This run uses the ASAP7 PDK with modified .lib files. The gates' delay, capacitance and power values were changed, so the results differ from those of the original ASAP7. The other PDK files (.lef, .gds, wire RC) are unchanged.

<file path="config.mk">
export PLATFORM = asap7
export DESIGN_NAME = io_periph_ctrl
export DESIGN_NICKNAME = d
export VERILOG_FILES = /design/src/rtl/io_periph_ctrl_pkg.sv /design/src/rtl/io_periph_ctrl_debounce.sv /design/src/rtl/io_periph_ctrl.sv
export SDC_FILE = /design/constraint.sdc
export NUM_CORES = 1
export LEC_CHECK = 0
export BC_NLDM_LIB_FILES = /design/modified/asap7sc7p5t_AO_RVT_FF_nldm_211120.lib /design/modified/asap7sc7p5t_INVBUF_RVT_FF_nldm_220122.lib /design/modified/asap7sc7p5t_OA_RVT_FF_nldm_211120.lib /design/modified/asap7sc7p5t_SIMPLE_RVT_FF_nldm_211120.lib /design/modified/asap7sc7p5t_SEQ_RVT_FF_nldm_220123.lib
export BUFFER_PORTS_ARGS = -buffer_cell BUFx2_ASAP7_75t_R
export CORE_MARGIN = 2
export CORE_UTILIZATION = 53
export CORNER = BC
export DETAILED_ROUTE_END_ITERATION = 8
export PLACE_DENSITY_LB_ADDON = 0.2
export SYNTH_ARGS = -nofsm -noshare
export SYNTH_HDL_FRONTEND = slang
export SYNTH_SLANG_ARGS = --single-unit
</file>
<file path="constraint.sdc">
# times in ps, capacitances in fF
create_clock -name clk -period 170 [get_ports clk]
set_clock_uncertainty 20 [all_clocks]
set_input_delay 17 -clock clk [delete_from_list [all_inputs] [get_ports clk]]
set_output_delay 17 -clock clk [all_outputs]
set_load 3 [all_outputs]
</file>
<file path="src/rtl/io_periph_ctrl_pkg.sv">
`default_nettype none
// ============================================================================
// Module      : io_periph_pkg
// Description : Shared register map and data width for the IO peripheral block.
// Revision    : 1.0 - initial release
// ============================================================================
package io_periph_pkg;

   localparam int unsigned IO_DATA_W    = 8;

   localparam int unsigned ADDR_KEYS     = 0;
   localparam int unsigned ADDR_SWITCHES = 1;
   localparam int unsigned ADDR_LEDS     = 2;
   localparam int unsigned ADDR_PEND_KEY = 3;
   localparam int unsigned ADDR_PEND_SW  = 4;
   localparam int unsigned ADDR_MASK_KEY = 5;
   localparam int unsigned ADDR_MASK_SW  = 6;

endpackage
`default_nettype wire

</file>
<file path="src/rtl/io_periph_ctrl_debounce.sv">
`default_nettype none
// ============================================================================
// Module      : io_debounce
// Description : Two-flop synchroniser plus stable-count debouncer with edge pulses.
// Revision    : 1.0 - initial release
// ============================================================================
module io_debounce #(
   parameter int DEBOUNCE_CYCLES = 16,
   parameter bit INVERT          = 1'b0
) (
   input  logic clk,
   input  logic reset,
   input  logic raw,
   output logic stable,
   output logic rise,
   output logic fall
);

   localparam int                 c_cnt_w    = $clog2(DEBOUNCE_CYCLES);
   localparam logic [c_cnt_w-1:0] c_cnt_last = c_cnt_w'(DEBOUNCE_CYCLES - 1);

   logic               r_sync1;
   logic               r_sync2;
   logic               r_stable;
   logic               r_rise;
   logic               r_fall;
   logic [c_cnt_w-1:0] r_cnt;
   logic               w_mismatch;
   logic               w_accept;

   assign w_mismatch = (r_sync2 != r_stable);
   assign w_accept   = w_mismatch && (r_cnt == c_cnt_last);

   // Any cycle where the synced level agrees with the stable level restarts the count.
   always_ff @(posedge clk) begin
      if (reset) begin
         r_sync1  <= 1'b0;
         r_sync2  <= 1'b0;
         r_stable <= 1'b0;
         r_rise   <= 1'b0;
         r_fall   <= 1'b0;
         r_cnt    <= '0;
      end else begin
         r_sync1 <= raw ^ INVERT;
         r_sync2 <= r_sync1;
         r_rise  <= w_accept & r_sync2;
         r_fall  <= w_accept & ~r_sync2;
         if (w_accept) begin
            r_stable <= r_sync2;
            r_cnt    <= '0;
         end else if (w_mismatch) begin
            r_cnt <= r_cnt + 1'b1;
         end else begin
            r_cnt <= '0;
         end
      end
   end

   assign stable = r_stable;
   assign rise   = r_rise;
   assign fall   = r_fall;

endmodule
`default_nettype wire

</file>
<file path="src/rtl/io_periph_ctrl.sv">
`default_nettype none
// ============================================================================
// Module      : io_periph_ctrl
// Description : Memory-mapped keys/switches/LEDs controller with debounced
//               inputs, sticky W1C pending, mask and registered interrupts.
// Revision    : 1.0 - initial release
// ============================================================================
module io_periph_ctrl
   import io_periph_pkg::*;
#(
   parameter int NUM_KEYS        = 4,
   parameter int NUM_SWITCHES    = 4,
   parameter int NUM_LEDS        = 4,
   parameter int DEBOUNCE_CYCLES = 16,
   parameter int ADDR_WIDTH      = 5
) (
   input  logic                           clk,
   input  logic                           reset,
   input  logic [ADDR_WIDTH-1:0]          readaddr,
   output logic [7:0]                     readdata,
   input  logic [ADDR_WIDTH-1:0]          writeaddr,
   input  logic [7:0]                     writedata,
   input  logic                           write_en,
   input  logic [NUM_KEYS-1:0]            keys,
   input  logic [NUM_SWITCHES-1:0]        switches,
   output logic [NUM_LEDS-1:0]            leds,
   output logic [NUM_KEYS+NUM_SWITCHES-1:0] interrupts,
   output logic                           irq_any
);

   logic [NUM_KEYS-1:0]              w_key_stable, w_key_rise, w_key_fall;
   logic [NUM_SWITCHES-1:0]          w_sw_stable, w_sw_rise, w_sw_fall;
   logic [NUM_KEYS-1:0]              r_pend_key, r_mask_key, w_w1c_key, w_pend_key_next;
   logic [NUM_SWITCHES-1:0]          r_pend_sw, r_mask_sw, w_w1c_sw, w_pend_sw_next;
   logic [NUM_LEDS-1:0]              r_leds;
   logic [NUM_KEYS+NUM_SWITCHES-1:0] r_interrupts, w_irq_next;
   logic                             r_irq_any;
   logic [IO_DATA_W-1:0]             r_readdata, w_rd;
   logic                             w_unused;

   // Key pins are active-low; inverting at the synchroniser makes pressed read as 1.
   generate
      for (genvar i = 0; i < NUM_KEYS; i++) begin : g_key
         io_debounce #(.DEBOUNCE_CYCLES(DEBOUNCE_CYCLES), .INVERT(1'b1)) u_deb (
            .clk(clk), .reset(reset), .raw(keys[i]),
            .stable(w_key_stable[i]), .rise(w_key_rise[i]), .fall(w_key_fall[i])
         );
      end
      for (genvar i = 0; i < NUM_SWITCHES; i++) begin : g_sw
         io_debounce #(.DEBOUNCE_CYCLES(DEBOUNCE_CYCLES), .INVERT(1'b0)) u_deb (
            .clk(clk), .reset(reset), .raw(switches[i]),
            .stable(w_sw_stable[i]), .rise(w_sw_rise[i]), .fall(w_sw_fall[i])
         );
      end
   endgenerate

   assign w_w1c_key = (write_en && writeaddr == ADDR_WIDTH'(ADDR_PEND_KEY))
                    ? writedata[NUM_KEYS-1:0] : '0;
   assign w_w1c_sw  = (write_en && writeaddr == ADDR_WIDTH'(ADDR_PEND_SW))
                    ? writedata[NUM_SWITCHES-1:0] : '0;

   // Event set is OR-ed after the clear so a same-cycle event wins over W1C.
   assign w_pend_key_next = (r_pend_key & ~w_w1c_key) | w_key_rise;
   assign w_pend_sw_next  = (r_pend_sw & ~w_w1c_sw) | w_sw_rise | w_sw_fall;
   assign w_irq_next      = {r_pend_sw & r_mask_sw, r_pend_key & r_mask_key};

   always_comb begin
      w_rd = '0;
      case (readaddr)
         ADDR_WIDTH'(ADDR_KEYS):     w_rd = IO_DATA_W'(w_key_stable);
         ADDR_WIDTH'(ADDR_SWITCHES): w_rd = IO_DATA_W'(w_sw_stable);
         ADDR_WIDTH'(ADDR_LEDS):     w_rd = IO_DATA_W'(r_leds);
         ADDR_WIDTH'(ADDR_PEND_KEY): w_rd = IO_DATA_W'(r_pend_key);
         ADDR_WIDTH'(ADDR_PEND_SW):  w_rd = IO_DATA_W'(r_pend_sw);
         ADDR_WIDTH'(ADDR_MASK_KEY): w_rd = IO_DATA_W'(r_mask_key);
         ADDR_WIDTH'(ADDR_MASK_SW):  w_rd = IO_DATA_W'(r_mask_sw);
         default:                    w_rd = '0;
      endcase
   end

   always_ff @(posedge clk) begin
      if (reset) begin
         r_leds       <= '0;
         r_pend_key   <= '0;
         r_pend_sw    <= '0;
         r_mask_key   <= '0;
         r_mask_sw    <= '0;
         r_interrupts <= '0;
         r_irq_any    <= 1'b0;
         r_readdata   <= '0;
      end else begin
         r_pend_key   <= w_pend_key_next;
         r_pend_sw    <= w_pend_sw_next;
         r_interrupts <= w_irq_next;
         r_irq_any    <= |w_irq_next;
         r_readdata   <= w_rd;
         if (write_en && writeaddr == ADDR_WIDTH'(ADDR_LEDS))
            r_leds <= writedata[NUM_LEDS-1:0];
         if (write_en && writeaddr == ADDR_WIDTH'(ADDR_MASK_KEY))
            r_mask_key <= writedata[NUM_KEYS-1:0];
         if (write_en && writeaddr == ADDR_WIDTH'(ADDR_MASK_SW))
            r_mask_sw <= writedata[NUM_SWITCHES-1:0];
      end
   end

   // Key releases raise no event, and data bits above each field are don't-care.
   assign w_unused = ^{w_key_fall, writedata};

   assign readdata   = r_readdata;
   assign leds       = r_leds;
   assign interrupts = r_interrupts;
   assign irq_any    = r_irq_any;

endmodule
`default_nettype wire

</file>
<file path="asap7_excerpts/config.mk">
# Some lines of asap7/config.mk
# A value set with ?= is a default, which the design's own settings replace.
export DONT_USE_CELLS          = *x1p*_ASAP7* *xp*_ASAP7*
export DONT_USE_CELLS          += SDF* ICG*
export IO_PLACER_H             ?= M4
export IO_PLACER_V             ?= M5
export PLACE_DENSITY ?= 0.60
export MIN_ROUTING_LAYER       ?= M2
export MIN_CLK_ROUTING_LAYER   ?= M4
export MAX_ROUTING_LAYER       ?= M7
</file>
<file path="asap7_excerpts/tech.lef">
# Some lines of asap7/lef/asap7_tech_1x_201209.lef
LAYER M1
  TYPE ROUTING ;
  DIRECTION VERTICAL ;
  PITCH 0.036 ;
  WIDTH 0.018 ;
END M1
LAYER M2
  TYPE ROUTING ;
  DIRECTION HORIZONTAL ;
  WIDTH 0.018 ;
  PITCH 0.045 0.036 ;
END M2
LAYER M3
  TYPE ROUTING ;
  DIRECTION VERTICAL ;
  PITCH 0.036 ;
  WIDTH 0.018 ;
END M3
LAYER M4
  TYPE ROUTING ;
  DIRECTION HORIZONTAL ;
  PITCH 0.048 ;
  WIDTH 0.024 ;
END M4
LAYER M5
  TYPE ROUTING ;
  DIRECTION VERTICAL ;
  PITCH 0.048 ;
  WIDTH 0.024 ;
END M5
LAYER M6
  TYPE ROUTING ;
  DIRECTION HORIZONTAL ;
  PITCH 0.064 ;
  WIDTH 0.032 ;
END M6
LAYER M7
  TYPE ROUTING ;
  DIRECTION VERTICAL ;
  PITCH 0.064 ;
  WIDTH 0.032 ;
  TYPE ROUTING ;
  DIRECTION VERTICAL ;
END M7
# Some lines of asap7/lef/asap7sc7p5t_28_R_1x_220121a.lef
SITE asap7sc7p5t
  CLASS CORE ;
  SIZE 0.054 BY 0.270 ;
END asap7sc7p5t
</file>
<file path="asap7_excerpts/setRC.tcl">
# Some lines of asap7/setRC.tcl
# kohm/um and fF/um, for estimates until the routed wires are extracted.
set_layer_rc -layer M2 -resistance 4.62311E-02 -capacitance 1.84542E-01
set_layer_rc -layer M3 -resistance 3.63251E-02 -capacitance 1.53955E-01
set_layer_rc -layer M4 -resistance 2.03083E-02 -capacitance 1.89434E-01
set_layer_rc -layer M5 -resistance 1.93005E-02 -capacitance 1.71593E-01
set_layer_rc -layer M6 -resistance 1.18619E-02 -capacitance 1.76146E-01
set_layer_rc -layer M7 -resistance 1.25311E-02 -capacitance 1.47030E-01
set_wire_rc -signal -resistance 3.23151E-02 -capacitance 1.73323E-01
set_wire_rc -clock -resistance 5.13971E-02 -capacitance 1.44549E-01
</file>
<file path="asap7_excerpts/modified/cells.lib">
/* modified .lib: these are not the original PDK's values */
/* Excerpt of the modified library that the flow read. Cells: for some kinds of gate, the type with
   the most instances after synthesis of the first run. It also covers part of the worst setup path
   after synthesis of the first run. Some of that path's arcs have their delay table, with only the
   index points near the path's slews and loads. Of an arc's conditions, only those that set its
   delay on the path are kept. Further tables are examples, with their first few index points only.
   Units and nominal conditions, the same in each file, are given once. Other cells, attributes and
   tables are omitted. */
/* /design/modified/asap7sc7p5t_AO_RVT_FF_nldm_211120.lib (modified) */
library (asap7sc7p5t_AO_RVT_FF_nldm_211120) {
  delay_model : table_lookup;
  capacitive_load_unit (1,ff);
  leakage_power_unit : "1pW";
  time_unit : "1ps";
  voltage_unit : "1V";
  nom_voltage : 0.77;
  lu_table_template (delay_template_7x7_x1) {
    variable_1 : input_net_transition;
    variable_2 : total_output_net_capacitance;
  }
  cell (AO21x1_ASAP7_75t_R) {
    area : 0.08748;
    leakage_power () {
      value : 40.1874;
    }
    pin (Y) {
      direction : output;
      function : "(A1 * A2) + (B)";
    }
    pin (A1) {
      direction : input;
      capacitance : 0.465006;
    }
    pin (A2) {
      direction : input;
      capacitance : 0.47563;
    }
    pin (B) {
      direction : input;
      capacitance : 0.475847;
    }
  }
  cell (AOI21x1_ASAP7_75t_R) {
    area : 0.11664;
    pin (Y) {
      direction : output;
      function : "(!A1 * !B) + (!A2 * !B)";
      timing () {
        related_pin : "A2";
        timing_sense : negative_unate;
        timing_type : combinational;
        cell_rise (delay_template_7x7_x1) {
          index_1 ("10, 20, 40");
          index_2 ("0.36, 0.72");
          values ( \
            "8.15383, 9.21423", \
            "9.86468, 11.1137", \
            "12.3411, 13.8462" \
          );
        }
      }
    }
    pin (A1) {
      direction : input;
      capacitance : 0.929842;
    }
    pin (A2) {
      direction : input;
      capacitance : 0.817327;
    }
    pin (B) {
      direction : input;
      capacitance : 0.931215;
    }
  }
}
/* /design/modified/asap7sc7p5t_INVBUF_RVT_FF_nldm_220122.lib (modified) */
library (asap7sc7p5t_INVBUF_RVT_FF_nldm_211120) {
  lu_table_template (delay_template_7x7_x1) {
    variable_1 : input_net_transition;
    variable_2 : total_output_net_capacitance;
  }
  power_lut_template (power_template_7x7_x1) {
    variable_1 : input_transition_time;
    variable_2 : total_output_net_capacitance;
  }
  cell (BUFx2_ASAP7_75t_R) {
    area : 0.0729;
    leakage_power () {
      value : 61.7548;
    }
    pin (Y) {
      direction : output;
      function : "A";
    }
    pin (A) {
      direction : input;
      capacitance : 0.455863;
    }
  }
  cell (BUFx6f_ASAP7_75t_R) {
    area : 0.1458;
    pin (Y) {
      direction : output;
      function : "A";
      timing () {
        related_pin : "A";
        timing_sense : positive_unate;
        timing_type : combinational;
        cell_fall (delay_template_7x7_x1) {
          index_1 ("5, 10");
          index_2 ("2.88, 5.76");
          values ( \
            "12.5951, 14.3564", \
            "14.4343, 16.1828" \
          );
        }
      }
    }
    pin (A) {
      direction : input;
      capacitance : 1.0532;
    }
  }
  cell (INVx1_ASAP7_75t_R) {
    area : 0.04374;
    leakage_power () {
      value : 12.3942;
    }
    pin (Y) {
      direction : output;
      function : "!A";
      timing () {
        related_pin : "A";
        timing_sense : negative_unate;
        timing_type : combinational;
        cell_rise (delay_template_7x7_x1) {
          index_1 ("5, 10");
          index_2 ("0.72, 1.44, 2.88");
          values ( \
            "6.28063, 8.66876, 13.3451", \
            "8.06795, 10.7023, 15.3576" \
          );
        }
      }
      internal_power () {
        related_pin : "A";
        rise_power (power_template_7x7_x1) {
          index_1 ("5, 10, 20");
          index_2 ("0.72, 1.44");
          values ( \
            "0.182653, 0.188116", \
            "0.175864, 0.179152", \
            "0.178235, 0.17952" \
          );
        }
      }
    }
    pin (A) {
      direction : input;
      capacitance : 0.635856;
    }
  }
}
/* /design/modified/asap7sc7p5t_OA_RVT_FF_nldm_211120.lib (modified) */
library (asap7sc7p5t_OA_RVT_FF_nldm_211120) {
  lu_table_template (delay_template_7x7_x1) {
    variable_1 : input_net_transition;
    variable_2 : total_output_net_capacitance;
  }
  cell (OA211x2_ASAP7_75t_R) {
    area : 0.11664;
    leakage_power () {
      value : 79.1064;
    }
    pin (Y) {
      direction : output;
      function : "(A1 * B * C) + (A2 * B * C)";
      timing () {
        related_pin : "B";
        timing_sense : positive_unate;
        timing_type : combinational;
        when : "(A1 * A2 * C)";
        cell_fall (delay_template_7x7_x1) {
          index_1 ("10, 20, 40");
          index_2 ("1.44, 2.88");
          values ( \
            "30.1415, 33.3334", \
            "33.6132, 36.8097", \
            "41.339, 44.4996" \
          );
        }
      }
    }
    pin (A1) {
      direction : input;
      capacitance : 0.503284;
    }
    pin (A2) {
      direction : input;
      capacitance : 0.53049;
    }
    pin (B) {
      direction : input;
      capacitance : 0.406426;
    }
    pin (C) {
      direction : input;
      capacitance : 0.415953;
    }
  }
}
/* /design/modified/asap7sc7p5t_SIMPLE_RVT_FF_nldm_211120.lib (modified) */
library (asap7sc7p5t_SIMPLE_RVT_FF_nldm_250407) {
  lu_table_template (delay_template_7x7) {
    variable_1 : input_net_transition;
    variable_2 : total_output_net_capacitance;
  }
  power_lut_template (power_template_7x7) {
    variable_1 : input_transition_time;
    variable_2 : total_output_net_capacitance;
  }
  cell (AND3x1_ASAP7_75t_R) {
    area : 0.08748;
    cell_leakage_power : 24.5033;
    leakage_power () {
      value : 24.5033;
    }
    pin (Y) {
      direction : output;
      function : "(A * B * C)";
      timing () {
        related_pin : "A";
        timing_sense : positive_unate;
        timing_type : combinational;
        cell_rise (delay_template_7x7) {
          index_1 ("5, 10");
          index_2 ("0.72, 1.44, 2.88");
          values ( \
            "20.043, 23.3005, 28.8629", \
            "21.6409, 24.8803, 30.434" \
          );
        }
      }
      internal_power () {
        related_pin : "C";
        rise_power (power_template_7x7) {
          index_1 ("5, 10");
          index_2 ("0.72, 1.44");
          values ( \
            "0.488869, 0.502145", \
            "0.474453, 0.487586" \
          );
        }
      }
    }
    pin (A) {
      direction : input;
      capacitance : 0.594523;
    }
    pin (B) {
      direction : input;
      capacitance : 0.557327;
    }
    pin (C) {
      direction : input;
      capacitance : 0.587329;
    }
  }
  cell (NAND2x1_ASAP7_75t_R) {
    area : 0.08748;
    cell_leakage_power : 54.7671;
    leakage_power () {
      value : 54.7671;
    }
    pin (Y) {
      direction : output;
      function : "(!A) + (!B)";
      timing () {
        related_pin : "A";
        timing_sense : negative_unate;
        timing_type : combinational;
        cell_rise (delay_template_7x7) {
          index_1 ("5, 10");
          index_2 ("0.72, 1.44");
          values ( \
            "5.50601, 6.92761", \
            "6.66973, 8.09982" \
          );
        }
      }
    }
    pin (A) {
      direction : input;
      capacitance : 0.830815;
    }
    pin (B) {
      direction : input;
      capacitance : 0.832023;
    }
  }
  cell (NOR2x1_ASAP7_75t_R) {
    area : 0.08748;
    cell_leakage_power : 32.111;
    leakage_power () {
      value : 32.111;
    }
    pin (Y) {
      direction : output;
      function : "(!A * !B)";
      timing () {
        related_pin : "A";
        timing_sense : negative_unate;
        timing_type : combinational;
        cell_rise (delay_template_7x7) {
          index_1 ("5, 10");
          index_2 ("0.72, 1.44");
          values ( \
            "4.87375, 6.23068", \
            "5.74918, 7.14942" \
          );
        }
      }
    }
    pin (A) {
      direction : input;
      capacitance : 1.01318;
    }
    pin (B) {
      direction : input;
      capacitance : 1.0269;
    }
  }
  cell (OR2x2_ASAP7_75t_R) {
    area : 0.08748;
    pin (Y) {
      direction : output;
      function : "(A) + (B)";
      timing () {
        related_pin : "A";
        timing_sense : positive_unate;
        timing_type : combinational;
        cell_fall (delay_template_7x7) {
          index_1 ("5, 10");
          index_2 ("1.44, 2.88");
          values ( \
            "20.9415, 24.0374", \
            "22.4357, 25.5291" \
          );
        }
      }
    }
    pin (A) {
      direction : input;
      capacitance : 0.585601;
    }
    pin (B) {
      direction : input;
      capacitance : 0.583483;
    }
  }
  cell (OR3x1_ASAP7_75t_R) {
    area : 0.08748;
    cell_leakage_power : 41.4998;
    leakage_power () {
      value : 41.4998;
    }
    pin (Y) {
      direction : output;
      function : "(A) + (B) + (C)";
    }
    pin (A) {
      direction : input;
      capacitance : 0.666769;
    }
    pin (B) {
      direction : input;
      capacitance : 0.625451;
    }
    pin (C) {
      direction : input;
      capacitance : 0.659193;
    }
  }
  cell (OR5x1_ASAP7_75t_R) {
    area : 0.11664;
    pin (Y) {
      direction : output;
      function : "(A) + (B) + (C) + (D) + (E)";
      timing () {
        related_pin : "E";
        timing_sense : positive_unate;
        timing_type : combinational;
        cell_fall (delay_template_7x7) {
          index_1 ("5, 10, 20");
          index_2 ("0.72, 1.44");
          values ( \
            "39.7005, 43.7011", \
            "40.7533, 44.744", \
            "42.5859, 46.5797" \
          );
        }
      }
    }
    pin (A) {
      direction : input;
      capacitance : 0.578687;
    }
    pin (B) {
      direction : input;
      capacitance : 0.532928;
    }
    pin (C) {
      direction : input;
      capacitance : 0.530883;
    }
    pin (D) {
      direction : input;
      capacitance : 0.531298;
    }
    pin (E) {
      direction : input;
      capacitance : 0.572882;
    }
  }
  cell (TIELOx1_ASAP7_75t_R) {
    area : 0.04374;
    cell_leakage_power : 0.624966;
    leakage_power () {
      value : 0.624966;
    }
    pin (L) {
      direction : output;
      function : "0";
    }
  }
  cell (XOR2x2_ASAP7_75t_R) {
    area : 0.16038;
    cell_leakage_power : 123.022;
    leakage_power () {
      value : 123.022;
    }
    pin (Y) {
      direction : output;
      function : "(A * !B) + (!A * B)";
      timing () {
        related_pin : "A";
        timing_sense : non_unate;
        timing_type : combinational;
        cell_rise (delay_template_7x7) {
          index_1 ("5, 10, 20");
          index_2 ("1.44, 2.88");
          values ( \
            "20.4197, 22.705", \
            "21.7168, 24.0057", \
            "23.9726, 26.2635" \
          );
        }
      }
    }
    pin (A) {
      direction : input;
      capacitance : 0.677162;
    }
    pin (B) {
      direction : input;
      capacitance : 0.735583;
    }
  }
}
/* /design/modified/asap7sc7p5t_SEQ_RVT_FF_nldm_220123.lib (modified) */
library (asap7sc7p5t_SEQ_RVT_FF_nldm_220123) {
  lu_table_template (delay_template_7x7) {
    variable_1 : input_net_transition;
    variable_2 : total_output_net_capacitance;
  }
  power_lut_template (passive_power_template_7x1) {
    variable_1 : input_transition_time;
  }
  cell (DFFHQNx1_ASAP7_75t_R) {
    area : 0.2916;
    leakage_power () {
      value : 99.4607;
    }
    pin (QN) {
      direction : output;
      function : "IQN";
      timing () {
        related_pin : "CLK";
        timing_sense : non_unate;
        timing_type : rising_edge;
        cell_rise (delay_template_7x7) {
          index_1 ("5, 10");
          index_2 ("0.72, 1.44");
          values ( \
            "22.9533, 25.2186", \
            "24.0229, 26.2611" \
          );
        }
      }
    }
    pin (CLK) {
      direction : input;
      capacitance : 0.391508;
      internal_power () {
        when : "(!D * !QN)";
        fall_power (passive_power_template_7x1) {
          index_1 ("5, 10, 20");
          values ( \
            "0.70074, 0.695084, 0.69005" \
          );
        }
      }
    }
    pin (D) {
      direction : input;
      capacitance : 0.466012;
    }
    ff (IQN,IQNN) {
      clocked_on : "CLK";
      next_state : "!D";
    }
  }
}
</file>
(results with the modified .lib)
; ---- Word level (Yosys, flattened, before mapping)
; Cells that the tools add are included.
[totals]
reg_bits = 105
input_bits = 29
output_inout_bits = 21
[op_classes]
n_addsub = 8
eq_ne = 27
muxes = 3
n_bitwise = 37
reduce_logical = 23
[op_table]
columns = cell, count
row1 = $add 4x1->4 const B, 8
row2 = $eq 4x4->1 const B, 8
row3 = $eq 5x3->1 const B, 6
row4 = $pmux 4 s7, 1
row5 = $reduce_or 3->1, 8
row6 = $eq 5x2->1 const B, 4
row7 = $and 4x4->4, 4
row8 = $not 1->1, 16
row9 = $logic_and 1x1->1, 13
row10 = $and 1x1->1, 12
row11 = $or 4x4->4, 3
row12 = $mux 4, 2
row13 = $ne 1x1->1, 8
row14 = $not 4->4, 2
row15 = $reduce_or 8->1, 1
row16 = $eq 5x1->1 const B, 1
row17 = $logic_not 5->1, 1

; ---- Logic depth before layout (Yosys ltp)
; Gate-level depths: netlist of the first run.
[depth]
depth_word = 7
mapped_depth = 6
mapped_depth_nobuf = 4

; ---- Hierarchy
; A second synthesis of the first run with hierarchy kept.
[hier_totals]
cells_unflattened = 467
area_unflattened_um2 = 62.927
[modules_own_cells]
columns = mod, instances, cells_per_inst, area_each_um2
row1 = io_debounce, 8, 32, 4.724
row2 = io_periph_ctrl, 1, 211, 25.136

; ---- Least setup slack after synthesis of the first run
; Ideal clock, no wire load.
[synth_path]
path_kind = input-to-reg
start = input port readaddr[4]
end = register r_readdata[1], in the netlist readdata[1]
setup_ps = 9.6
arrival_ps = 142.3
slack_ps = -1.9
path_stages = 6
n_path_buf = 2
cell_sequence = BUFx6f -> OR2x2 -> BUFx6f -> OR5x1 -> OA211x2 -> AOI21x1
[synth_between]
elab_chain_len = 2
elab_cells_between_ends = 8
classes_between = eq/ne (6) / mux (1) / reduce/logical (1)
[synth_lines]
columns = element, line_no
row1 = "start, declared", io_periph_ctrl.sv:19  ; input logic [ADDR_WIDTH-1:0] readaddr,
row2 = "$eq 5x3->1, or another cell as far along", io_periph_ctrl.sv:69  ; case (readaddr)
row3 = $pmux 4 s7 (*), io_periph_ctrl.sv:69
row4 = "end signal, assigned", io_periph_ctrl.sv:96  ; r_readdata <= w_rd;
row5 = "end, declared", io_periph_ctrl.sv:38  ; logic [IO_DATA_W-1:0] r_readdata, w_rd;
; Mark *: on every way between the ends. The rest lies on a longest branch, timed or not.
; A chain may end at the register's enable or synchronous reset.

; ---- Worst setup path in the final report of the first run
[layout_path]
start = register g_key[2].u_deb.r_cnt[1]
end = register g_key[2].u_deb.r_rise
[layout_between]
elab_chain_len = 3
[layout_lines]
columns = element, line_no
row1 = "start, declared", io_periph_ctrl_debounce.sv:27  ; logic [c_cnt_w-1:0] r_cnt;
row2 = "start signal, assigned", io_periph_ctrl_debounce.sv:52  ; r_cnt <= r_cnt + 1'b1;
row3 = $eq 4x4->1, io_periph_ctrl_debounce.sv:32  ; assign w_accept = w_mismatch && (r_cnt == c_cnt_last);
row4 = $logic_and 1x1->1, io_periph_ctrl_debounce.sv:32
row5 = $and 1x1->1, io_periph_ctrl_debounce.sv:46  ; r_rise <= w_accept & r_sync2;
row6 = "end signal, assigned", io_periph_ctrl_debounce.sv:46
row7 = "end, declared", io_periph_ctrl_debounce.sv:25  ; logic r_rise;
; No other way between the ends.

; ---- The excerpt's cells in the synthesized netlist of the first run
[synth_cell_usage]
columns = cell_type, count, total_area_um2
row1 = DFFHQNx1, 101, 29.452
row2 = INVx1, 62, 2.712
row3 = AND3x1, 49, 4.287
row4 = OR3x1, 31, 2.712
row5 = OA211x2, 23, 2.683
row6 = NAND2x1, 19, 1.662
row7 = NOR2x1, 18, 1.575
row8 = XOR2x2, 16, 2.566
row9 = BUFx2, 13, 0.948
row10 = AO21x1, 10, 0.875
row11 = OR2x2, 10, 0.875
row12 = AOI21x1, 8, 0.933
row13 = OR5x1, 7, 0.816
row14 = BUFx6f, 3, 0.437
row15 = TIELOx1, 1, 0.044
row16 = other types (12), 56, 6.328
row17 = total, 427, 58.903

; ---- Slew, load and delay along the worst setup path after synthesis of the first run
; Ideal clock, no wire load.
[synth_launch]
path_kind = input-to-reg
port_arrival_ps = 17.0
[synth_path_arcs]
columns = cell_type, arc, edges, input_transition_ps, fanout, load_fF, cell_delay_ps
row1 = BUFx6f, A -> Y, fall -> fall, 0.0, 8, 4.83, 12.0
row2 = OR2x2, A -> Y, fall -> fall, 8.0, 1, 1.05, 21.0
row3 = BUFx6f, A -> Y, fall -> fall, 8.9, 9, 5.33, 15.5
row4 = OR5x1, E -> Y, fall -> fall, 8.6, 1, 0.40, 38.7
row5 = OA211x2, B -> Y, fall -> fall, 12.2, 1, 0.82, 29.5
row6 = AOI21x1, A2 -> Y, fall -> rise, 10.7, 1, 0.47, 8.6
[synth_path_end]
arrival_ps = 142.3
required_ps = 140.4
slack_ps = -1.9

(results with the modified .lib)
==> summary.txt, run 1 <==
Run status
  – Result of the run: finished, final reports clean

Timing
  – Hold violation total from the final report: 0
  – Worst hold margin: 1.88 ps
  – Crit share post-route: a little over nine tenths
  – Worst-case setup margin in the final layout: about 8.0 ps
  – Clock period minus final worst setup slack: 162 ps
  – Max frequency: 6170 MHz
  – Slew margin rel.: 87.0%
  – Number of pins with negative max-slew slack in the final report: 0
  – Number of setup violations in the final report: 0
  – Unrepaired setup endpoints after global routing: false
  – Actual transition at the worst max-transition pin: 41.6 ps

Clock tree
  – Clock tree sinks: 101
  – TritonCTS clock tree: built
  – Buffer depth of the longest clock path: 2
  – Post-CTS resize count: 0
  – CTS HTree Levels: 3
  – Post-CTS setup buffer count: 0
  – Buffer cell driving the clock tree root: BUFx2
  – Clock insertion delay at the later pin of the skew report: around 50 ps
  – Post-CTS clock slew at the launch and capture registers of the worst setup and hold paths: 32 ps
  – Number of buffers created by CTS: 9

Finish
  – Final-stage net count: 586
  – Footprint of the multi-input gates: 25.2 um2
  – Share of final-layout standard cells stronger than drive strength 1: 39.3%
  – Layout filler cell count: 552
  – Antenna Cells: 0
  – Post-synthesis to final-layout area growth: 22.9%
  – Utilization after layout: 67.3%
  – Register area: 29.5 um2
  – Non-filler cells in the finished layout: 638

Placement
  – Setup slack after placement: -4.51 ps
  – Final weighted congestion in routability-driven placement: 0.603
  – Detailed-placement wirelength estimate: about 760 um
  – Instance count after placement with tap cells included: between 500 and 600
  – Number of buffers inserted by port buffering: 41

Power and ir drop
  – Leakage dissipation: 28.7 nW
  – Total power density per cell area: 21,000 nW/um2
  – Max rail drop VDD: just over 0.01 V
  – Power after layout: 1.52 mW

Critical path
  – Worst path required time: about 190 ps
  – Critical-path maximum fanout: 3
  – CP Data Arrival Time: 184 ps
  – Kind of launch point of the worst setup path: flop
  – Cells on worst reg2reg path: 4
  – Endpoint class of the critical path: flop
  – WP buf/inv: 1
  – Levels on crit path: 4
  – CP cell instances: OR3x1, OR2x2, OR4x1, INVx1
  – Worst stage delay on the critical path: ~34 ps
  – CP max stage cell: OR3x1
  – Cell type group with the largest total delay on the critical path: simple AND/OR/NAND/NOR gates
  – CP Class: reg2reg

Floorplanning
  – Starting density of the core: 54.8%
  – Die Footprint: 211 um2
  – Die height: 14.5 um
  – Width of the die: ~15 um
  – I/O pin count: 50
  – Area of the core region: 107 um2
  – Number of cell rows: 38

Detailed routing
  – Routed vias/inst: 6.32
  – Residual DRC: 0
  – Vias: 4,030
  – Total length of routed wires: around 1000 um
  – First-pass DRT Iterations: 4
  – Routed length per instance: around 1.6 um
  – Iteration-0 DRC count of the detailed router: roughly 150
  – Antenna-violating nets left: 0

GRT
  – Wire length of the first global-routing pass: around 1700 um
  – Final global-route overflow total: 0
  – Overall global routing resource usage: around 6.1%
  – Largest net degree at the start of global routing: 26
  – Vias in the first global route: 3,780

Synth
  – Number of warnings issued by yosys: 1
  – Post-synthesis area per instance: 0.138 um2
  – Synthesized cell area: 58.9 um2
  – Register area share after synthesis: 50.0%
  – Register bit count reported by yosys: 101
  – Post-synthesis cell count: 427
  – Async set or reset register ratio after synthesis: 0%
  – Ranking of synthesized cells by area: DFFHQNx1, AND3x1, INVx1
  – Predominant post-synthesis flop cell: DFFHQNx1
  – Most area-hungry cell type in the Yosys netlist: DFFHQNx1
  – Area share of the largest cell type after synthesis: 50.0%
  – Most common cell in the netlist: DFFHQNx1
  – Netlist cell types: 27
  – List of most frequent post-synthesis cells: DFFHQNx1, INVx1, AND3x1, OR3x1, OA211x2

Min path
  – Type of the worst min-delay path: reg2reg
  – Number of instances on the worst hold path: 1

Flow run
  – Max-capacitance violation count: 0
## logic make-up after synthesis
kind of cell	share of synthesized area, %
AOI/OAI and AO/OA	12.4
buffers and inverters	7.20
DFF	50.0
xor gates and xnor gates	4.36
and+or+nand+nor	26.0
other	0.0743
## cell type report
type	count	share of cell area, %
Multi-Input combinational cell	245	34.8
Sequential cell	101	40.7
Tap cell	76	3.06
Tie cell	4	0.242
Inverter	63	3.83
Clock buffer	15	2.82
Clock inverter	1	0.141
Timing Repair Buffer	133	14.4
## worst reg2reg max path: cells and delay by family, from the launching register on
kind,cells,stage delay [ps]
buffers and inverters,1,8
AND/OR/NAND/NOR,3,95
flip-flops,1,32
## per-stage QoR
| step | instance area [um2] | TNS [ps] |
|---|---|---|
| 2_1_floorplan | 59.0 | 0 |
| 3_3_place_gp | 65.9 | -18.5 |
| 3_5_place_dp | 65.9 | -26.6 |
| 4_1_cts | 72.1 | 0 |
| 5_1_grt | 72.4 | 0 |
| 6_report | 72.4 | 0 |
## final timing paths
check | startpoint | to | slack [ps]
worst max-delay path | g_key[2].u_deb.r_cnt[1] | g_key[2].u_deb.rise | 8
worst min-delay path | g_sw[2].u_deb.r_sync1 | g_sw[2].u_deb.r_sync2 | 2
worst max register to register | g_key[2].u_deb.r_cnt[1] | g_key[2].u_deb.rise | 8
worst min register to register | g_sw[2].u_deb.r_sync1 | g_sw[2].u_deb.r_sync2 | 2
## power by group
group	internal, mW	total, mW	switching [mW]
registers	0.863	0.871	0.00727
clock network	0.275	0.520	0.245
logic	0.0715	0.128	0.0567
## metal layers
metal	routed length, um	part of all wire, %	vias up	global-route usage, %
M1	-	-	1697	-
M2	405	39	2086	13.3
M3	511	49	203	12.1
M4	80	7.6	44	1.64
M5	51	4.9	0	2.82
M6	0	0	0	0
M7	0	0	-	0
## cell usage in the layout (no fill, tap or decap), types with 8 or more instances in the layout
cell      Yosys  final
BUFx2        13    111
DFFHQNx1    101    101
INVx1        62     62
AND3x1       49     49
OR3x1        31     31
BUFx3         1     27
OA211x2      23     23
NAND2x1      19     19
NOR2x1       18     18
AND2x2       17     17
XOR2x2       16     16
OR4x1        12     12
OR2x2        10     10
AO21x1       10     10
AOI21x1       8      8
OAI21x1       8      8
## repair_timing
item | 4_1_cts | 5_1_grt
hold endpoints to repair | 48 | 4
hold buffers | 56 | 4
endpoints found under the setup margin | 0 | 0
Note: power is estimated with default switching activity, not from simulation.
==> run 2, diff against run 1 <==
- BUFFER_PORTS_ARGS: -buffer_cell BUFx2_ASAP7_75t_R -> default
- CORE_UTILIZATION: 53 -> 55
- DONT_BUFFER_PORTS: default -> 1
(results with the modified .lib)
==> summary.txt, run 2 (same netlist as run 1, synthesis figures left out) <==
Min path
  – Type of the worst min-delay path: reg2reg
  – Number of instances on the worst hold path: 1 (unchanged)
  – Startpoint of the worst hold path: g_key[0].u_deb.r_sync1

Run status
  – Result of the run: finished with violations
  – Violations in the final reports: negative hold slack

GRT
  – Overall global routing resource usage: 6.22% (+0.090 points)
  – Final global-route overflow total: 0 (unchanged)
  – Vias in the first global route: 3,828 (+1.3%)
  – Wire length of the first global-routing pass: 1740 um (+1.3%)
  – Largest net degree at the start of global routing: 39 (+50%)

Critical path
  – R2r startpoint: g_key[0].u_deb.r_cnt[1]
  – Kind of launch point of the worst setup path: flop
  – Worst reg2reg path endpoint: g_key[0].u_deb.rise
  – Endpoint class of the critical path: flop
  – Origin of the worst setup path: g_key[0].u_deb.r_cnt[1]
  – CP Class: reg2reg
  – Capturing instance or port of the critical path: g_key[0].u_deb.rise
  – R2r setup slk: 8 ps (about the same)
  – CP Data Arrival Time: 187 ps (+2 ps)
  – Worst path required time: 195 ps (+2 ps)
  – Cells on worst reg2reg path: 4 (unchanged)
  – Critical-path maximum fanout: 4 (+1)

Clock tree
  – CTS HTree Levels: 3 (unchanged)
  – Clock tree sinks: 101 (unchanged)
  – Buffer depth of the longest clock path: 2 (unchanged)
  – Post-CTS clock slew at the launch and capture registers of the worst setup and hold paths: 32 ps (about the same)
  – Buffer cell driving the clock tree root: BUFx2
  – TritonCTS clock tree: built
  – Clock insertion delay at the later pin of the skew report: 50 ps (about the same)
  – Number of buffers created by CTS: 9 (unchanged)

Timing
  – Clock period minus final worst setup slack: 162 ps (+0.119 ps)
  – Unrepaired setup endpoints after global routing: false
  – Number of setup violations in the final report: 0 (unchanged)
  – Worst hold margin: -0.714 ps (-2.60 ps)
  – Max frequency: 6170 MHz (about the same)
  – Hold violation total from the final report: 1 (+1)
  – Actual transition at the worst max-transition pin: 107 ps (+64.9 ps)
  – Crit share post-route: 95.3% (about the same)
  – TNS Setup: 0 ps (unchanged)
  – Slew margin rel.: 66.7% (-20 points)
  – Number of pins with negative max-slew slack in the final report: 0 (unchanged)

Power and ir drop
  – Max rail drop VDD: 0.00702 V (-31%)
  – Leakage dissipation: 26.8 nW (-6.5%)
  – Total power density per cell area: 20,200 nW/um2 (-4.0%)

Detailed routing
  – M3 WL: 534 um (+4.5%)
  – Antenna-violating nets left: 0 (unchanged)
  – Total length of routed wires: 1070 um (+2.3%)
  – Routed vias/inst: 6.52 (+3.2%)
  – DRT M2 WL: 400 um (-1.2%)
  – Residual DRC: 0 (unchanged)
  – Vias: 3,939 (-2.3%)
  – First-pass DRT Iterations: 4 (unchanged)
  – M4 layer wire length in the routed design: 92 um (+15%)
  – Routed length per instance: 1.77 um (+8.0%)
  – Iteration-0 DRC count of the detailed router: 71 (-52%)

Finish
  – Final design area excluding fillers: 68.9 um2 (-4.9%)
  – Commonest cells after routing, fill and taps aside: DFFHQNx1, BUFx2, INVx1, AND3x1, OR3x1
  – Final-stage net count: 554 (-5.5%)
  – Antenna Cells: 0 (unchanged)
  – Post-synthesis to final-layout area growth: 16.9%
  – Leading cell type in the layout, fill and taps excluded: DFFHQNx1
  – Share of final-layout standard cells stronger than drive strength 1: 35.7% (-3.7 points)

Placement
  – Detailed-placement wirelength estimate: 706 um (-7.1%)
  – Number of buffers inserted by port buffering: 0 (-100%)
  – Placed inst area: 60.7 um2 (-7.9%)
  – Final weighted congestion in routability-driven placement: 0.582 (-3.5%)

Floorplanning
  – Die height: 14.3 um (-1.3%)
  – Starting density of the core: 57.5% (+2.7 points)
  – I/O pin count: 50 (unchanged)
  – Width of the die: 14.3 um (-1.3%)
  – Die Footprint: 206 um2 (-2.7%)
  – Area of the core region: 102 um2 (-4.6%)
  – Number of cell rows: 37 (-2.6%)

Flow run
  – Max-capacitance violation count: 0 (unchanged)
## run 2: cell count changes in the layout (fill, tap and decap cells not counted), sizes merged
cell	delta
INV	+3
BUF	-35
## run 2: routing by layer
| layer | vias to the layer above | global-route usage (%) | share of wire [%] |
|---|---|---|---|
| M3 | 208 | 13.0 | 50 |
| M7 | - | 0 | 0 |
| M5 | 2 | 2.26 | 4.1 |
| M4 | 34 | 2.15 | 8.6 |
| M6 | 0 | 0 | 0 |
| M1 | 1633 | - | - |
| M2 | 2062 | 12.8 | 37 |
## run 2: final cells by class
cell class                      instances  area (um2)
Multi-Input combinational cell        245        25.2
Timing Repair Buffer                  101        7.61
Tap cell                               74        2.16
Sequential cell                       101        29.5
Fill cell                             517        33.6
Clock buffer                           12        1.22
Inverter                               63        2.77
Clock inverter                          4       0.306
Tie cell                                4       0.175
## run 2: what timing repair did
action | in CTS | in global routing
gates resized for setup | 0 | 1
setup buffers | 0 | 2
endpoints found under the hold margin | 77 | 12
setup endpoints to repair | 0 | 17
hold buffers | 87 | 3
## run 2: stage by stage
stage	instances	setup slack [ps]	util [%]	power, mW
after floorplan	430	0.0687	-	0.973
after global placement	497	9.49	59.2	0.963
after detailed placement	497	8.31	59.2	0.964
after CTS	600	2.30	66.9	1.39
after global routing	604	3.78	67.2	1.42
final	604	7.92	67.2	1.39
## run 2: worst min-delay path by stage
stage / end / slack (ps)
5_1_grt: g_sw[0].u_deb.r_sync2 / 0.3
3_3_place_gp: g_key[1].u_deb.r_sync1 / -5
3_5_place_dp: g_key[0].u_deb.r_sync1 / -5
4_1_cts: g_key[0].u_deb.r_sync2 / 0.01
2_1_floorplan: g_key[0].u_deb.r_sync1 / -6
6_report: g_key[0].u_deb.r_sync2 / -0.7
## run 2: report_power, final
part	internal [mW]	switching (mW)	total, mW
clock	0.162	0.247	0.409
sequential	0.863	0.00718	0.871
combinational	0.0564	0.0518	0.108
total	1.08	0.306	1.39
## run 2: critical path: stages, from the launching register on
cell	delay [ps]
DFFHQNx1	32
OR3x1	33
OR2x2	30
OR4x1	34
INVx1	8
==> run 3, diff against run 2 <==
- SLEW_MARGIN: default -> 0
- clock period: 170 -> 164 ps (I/O delays scaled with it)
(results with the modified .lib)
==> summary.txt, run 3 (same netlist as run 1, synthesis figures left out) <==
Run status
  – Result of the run: finished, final reports clean

Detailed routing
  – Routed length per instance: 1.68 um (-5.1%)
  – Antenna-violating nets left: 0 (unchanged)
  – Iteration-0 DRC count of the detailed router: 95 (+34%)
  – First-pass DRT Iterations: 4 (unchanged)
  – Residual DRC: 0 (unchanged)
  – Total length of routed wires: 1150 um (+7.3%)
  – Vias: 4,343 (+10%)
  – Routed vias/inst: 6.36 (-2.5%)

Clock tree
  – Buffer depth of the longest clock path: 2 (unchanged)
  – Buffer cell driving the clock tree root: BUFx2
  – TritonCTS clock tree: built
  – Clock tree sinks: 101 (unchanged)
  – Number of buffers created by CTS: 9 (unchanged)
  – CTS HTree Levels: 3 (unchanged)
  – Clock insertion delay at the later pin of the skew report: 49 ps (about the same)
  – Post-CTS clock slew at the launch and capture registers of the worst setup and hold paths: 30 ps (-2 ps)
  – Post-CTS setup buffer count: 0 (unchanged)

Critical path
  – Worst path required time: 185 ps (-10 ps)
  – CP max stage cell: BUFx2
  – Critical-path maximum fanout: 25 (+21)
  – CP cell instances: BUFx2, OR3x1, BUFx2, BUFx2, BUFx2, AOI21x1, BUFx2
  – Crit-path most repeated cell: BUFx2
  – Endpoint class of the critical path: flop
  – CP Data Arrival Time: 181 ps (-6 ps)
  – Worst stage delay on the critical path: 44 ps (+10 ps)
  – Kind of launch point of the worst setup path: input port
  – CP Class: in2reg

Placement
  – Placed inst area: 61.3 um2 (+1.0%)
  – Setup slack after placement: 6.01 ps (-2.30 ps)
  – Instance count after placement with tap cells included: 504 (+1.4%)
  – Detailed-placement wirelength estimate: 727 um (+3.0%)
  – Number of buffers inserted by port buffering: 0 (unchanged)
  – Final weighted congestion in routability-driven placement: 0.587 (+0.89%)

Power and ir drop
  – Power after layout: 1.43 mW (+3.0%)
  – Leakage dissipation: 31.1 nW (+16%)
  – Max rail drop VDD: 0.0100 V (+43%)
  – Total power density per cell area: 19,200 nW/um2 (-5.0%)

GRT
  – M2 capacity usage during global routing: 13.2% (+0.38 points)
  – Vias in the first global route: 3,879 (+1.3%)
  – M4 global-route usage: 1.83% (-0.32 points)
  – Largest net degree at the start of global routing: 39 (unchanged)
  – Peak-usage layer in the global routing report: M3
  – Overall global routing resource usage: 6.26% (+0.041 points)
  – Routing usage on M3: 13.2% (+0.23 points)
  – Wire length of the first global-routing pass: 1740 um (+0.40%)
  – Final global-route overflow total: 0 (unchanged)

Timing
  – Clock period minus final worst setup slack: 159 ps
  – Max frequency: between 6000 and 7000 MHz
  – Unrepaired setup endpoints after global routing: false
  – Actual transition at the worst max-transition pin: 96.4 ps (-10.1 ps)
  – Number of pins with negative max-slew slack in the final report: 0 (unchanged)
  – Number of setup violations in the final report: 0 (unchanged)
  – Worst-case setup margin in the final layout: 4.54 ps (-3.38 ps)
  – Hold violation total from the final report: 0 (-1)
  – TNS Setup: 0 ps (unchanged)
  – Crit share post-route: 97.2%
  – Slew margin rel.: 69.9% (+3.2 points)
  – Worst hold margin: 1.36 ps (+2.07 ps)

Floorplanning
  – Starting density of the core: 57.5% (unchanged)
  – Die Footprint: 206 um2 (unchanged)
  – Area of the core region: 102 um2 (unchanged)
  – Die height: 14.3 um (unchanged)
  – Number of cell rows: 37 (unchanged)
  – Width of the die: 14.3 um (unchanged)
  – I/O pin count: 50 (unchanged)

Finish
  – Final-stage net count: 634 (+14%)
  – Share of final-layout standard cells stronger than drive strength 1: 44.2% (+8.5 points)
  – Post-synthesis to final-layout area growth: 26.8%
  – Leading cell type in the layout, fill and taps excluded: BUFx2
  – Antenna Cells: 0 (unchanged)
  – Final design area excluding fillers: 74.7 um2 (+8.4%)
  – Layout filler cell count: 524 (+1.4%)
  – Footprint of the multi-input gates: 25.2 um2 (about the same)
  – Non-filler cells in the finished layout: 683 (+13%)
  – Commonest cells after routing, fill and taps aside: BUFx2, DFFHQNx1, INVx1, AND3x1, OR3x1
  – Register area: 29.5 um2 (unchanged)
  – Utilization after layout: 72.8% (+5.7 points)

Min path
  – Type of the worst min-delay path: in2reg

Flow run
  – Max-capacitance violation count: 0 (unchanged)
[run 3: cell count changes in the layout (fill, tap and decap cells not counted), sizes merged]
cell / previous run / this run
BUF: 113 / 193
INV: 67 / 66
[run 3: area by class of cell]
cell class | count | share of cell area, %
sequential | 101 | 39.4
multi-input combinational | 245 | 33.7
tie | 4 | 0.234
inverter | 63 | 3.71
clock buffer | 12 | 1.64
tap | 74 | 2.89
clock inverter | 3 | 0.273
timing repair buffer | 181 | 18.1
[run 3: path summary, 6_finish.rpt]
path         slack [ps]                  start  cells past startpoint            endpoint
max                   5                  reset                      7         readdata[3]
min                   1            readaddr[2]                      5         readdata[2]
max reg2reg           5   g_sw[1].u_deb.stable                      5         readdata[1]
min reg2reg          11  g_sw[2].u_deb.r_sync2                      1  g_sw[2].u_deb.fall
[run 3: worst max-delay path: cells and delay by family]
family	cells	cell delay, ps
AO/OA/AOI/OAI	1	10
buffers and inverters	5	107
AND/OR/NAND/NOR	1	41
[run 3: per-layer routing]
layer / wire [um] / part of all wire (%)
M2: 420 / 37
M3: 578 / 50
M4: 109 / 9.5
M5: 42 / 3.7
M6: 0 / 0
M7: 0 / 0
[run 3: power by group]
group / total [mW] / switching (mW) / leakage (nW) / internal [mW]
clock network: 0.409 / 0.247 / 0.698 / 0.162
logic: 0.119 / 0.0523 / 19.4 / 0.0669
registers: 0.902 / 0.00684 / 11.0 / 0.895
[run 3: timing repair]
action,CTS,global route
hold endpoints to repair,76,52
resized for setup,0,0
hold buffers,106,58
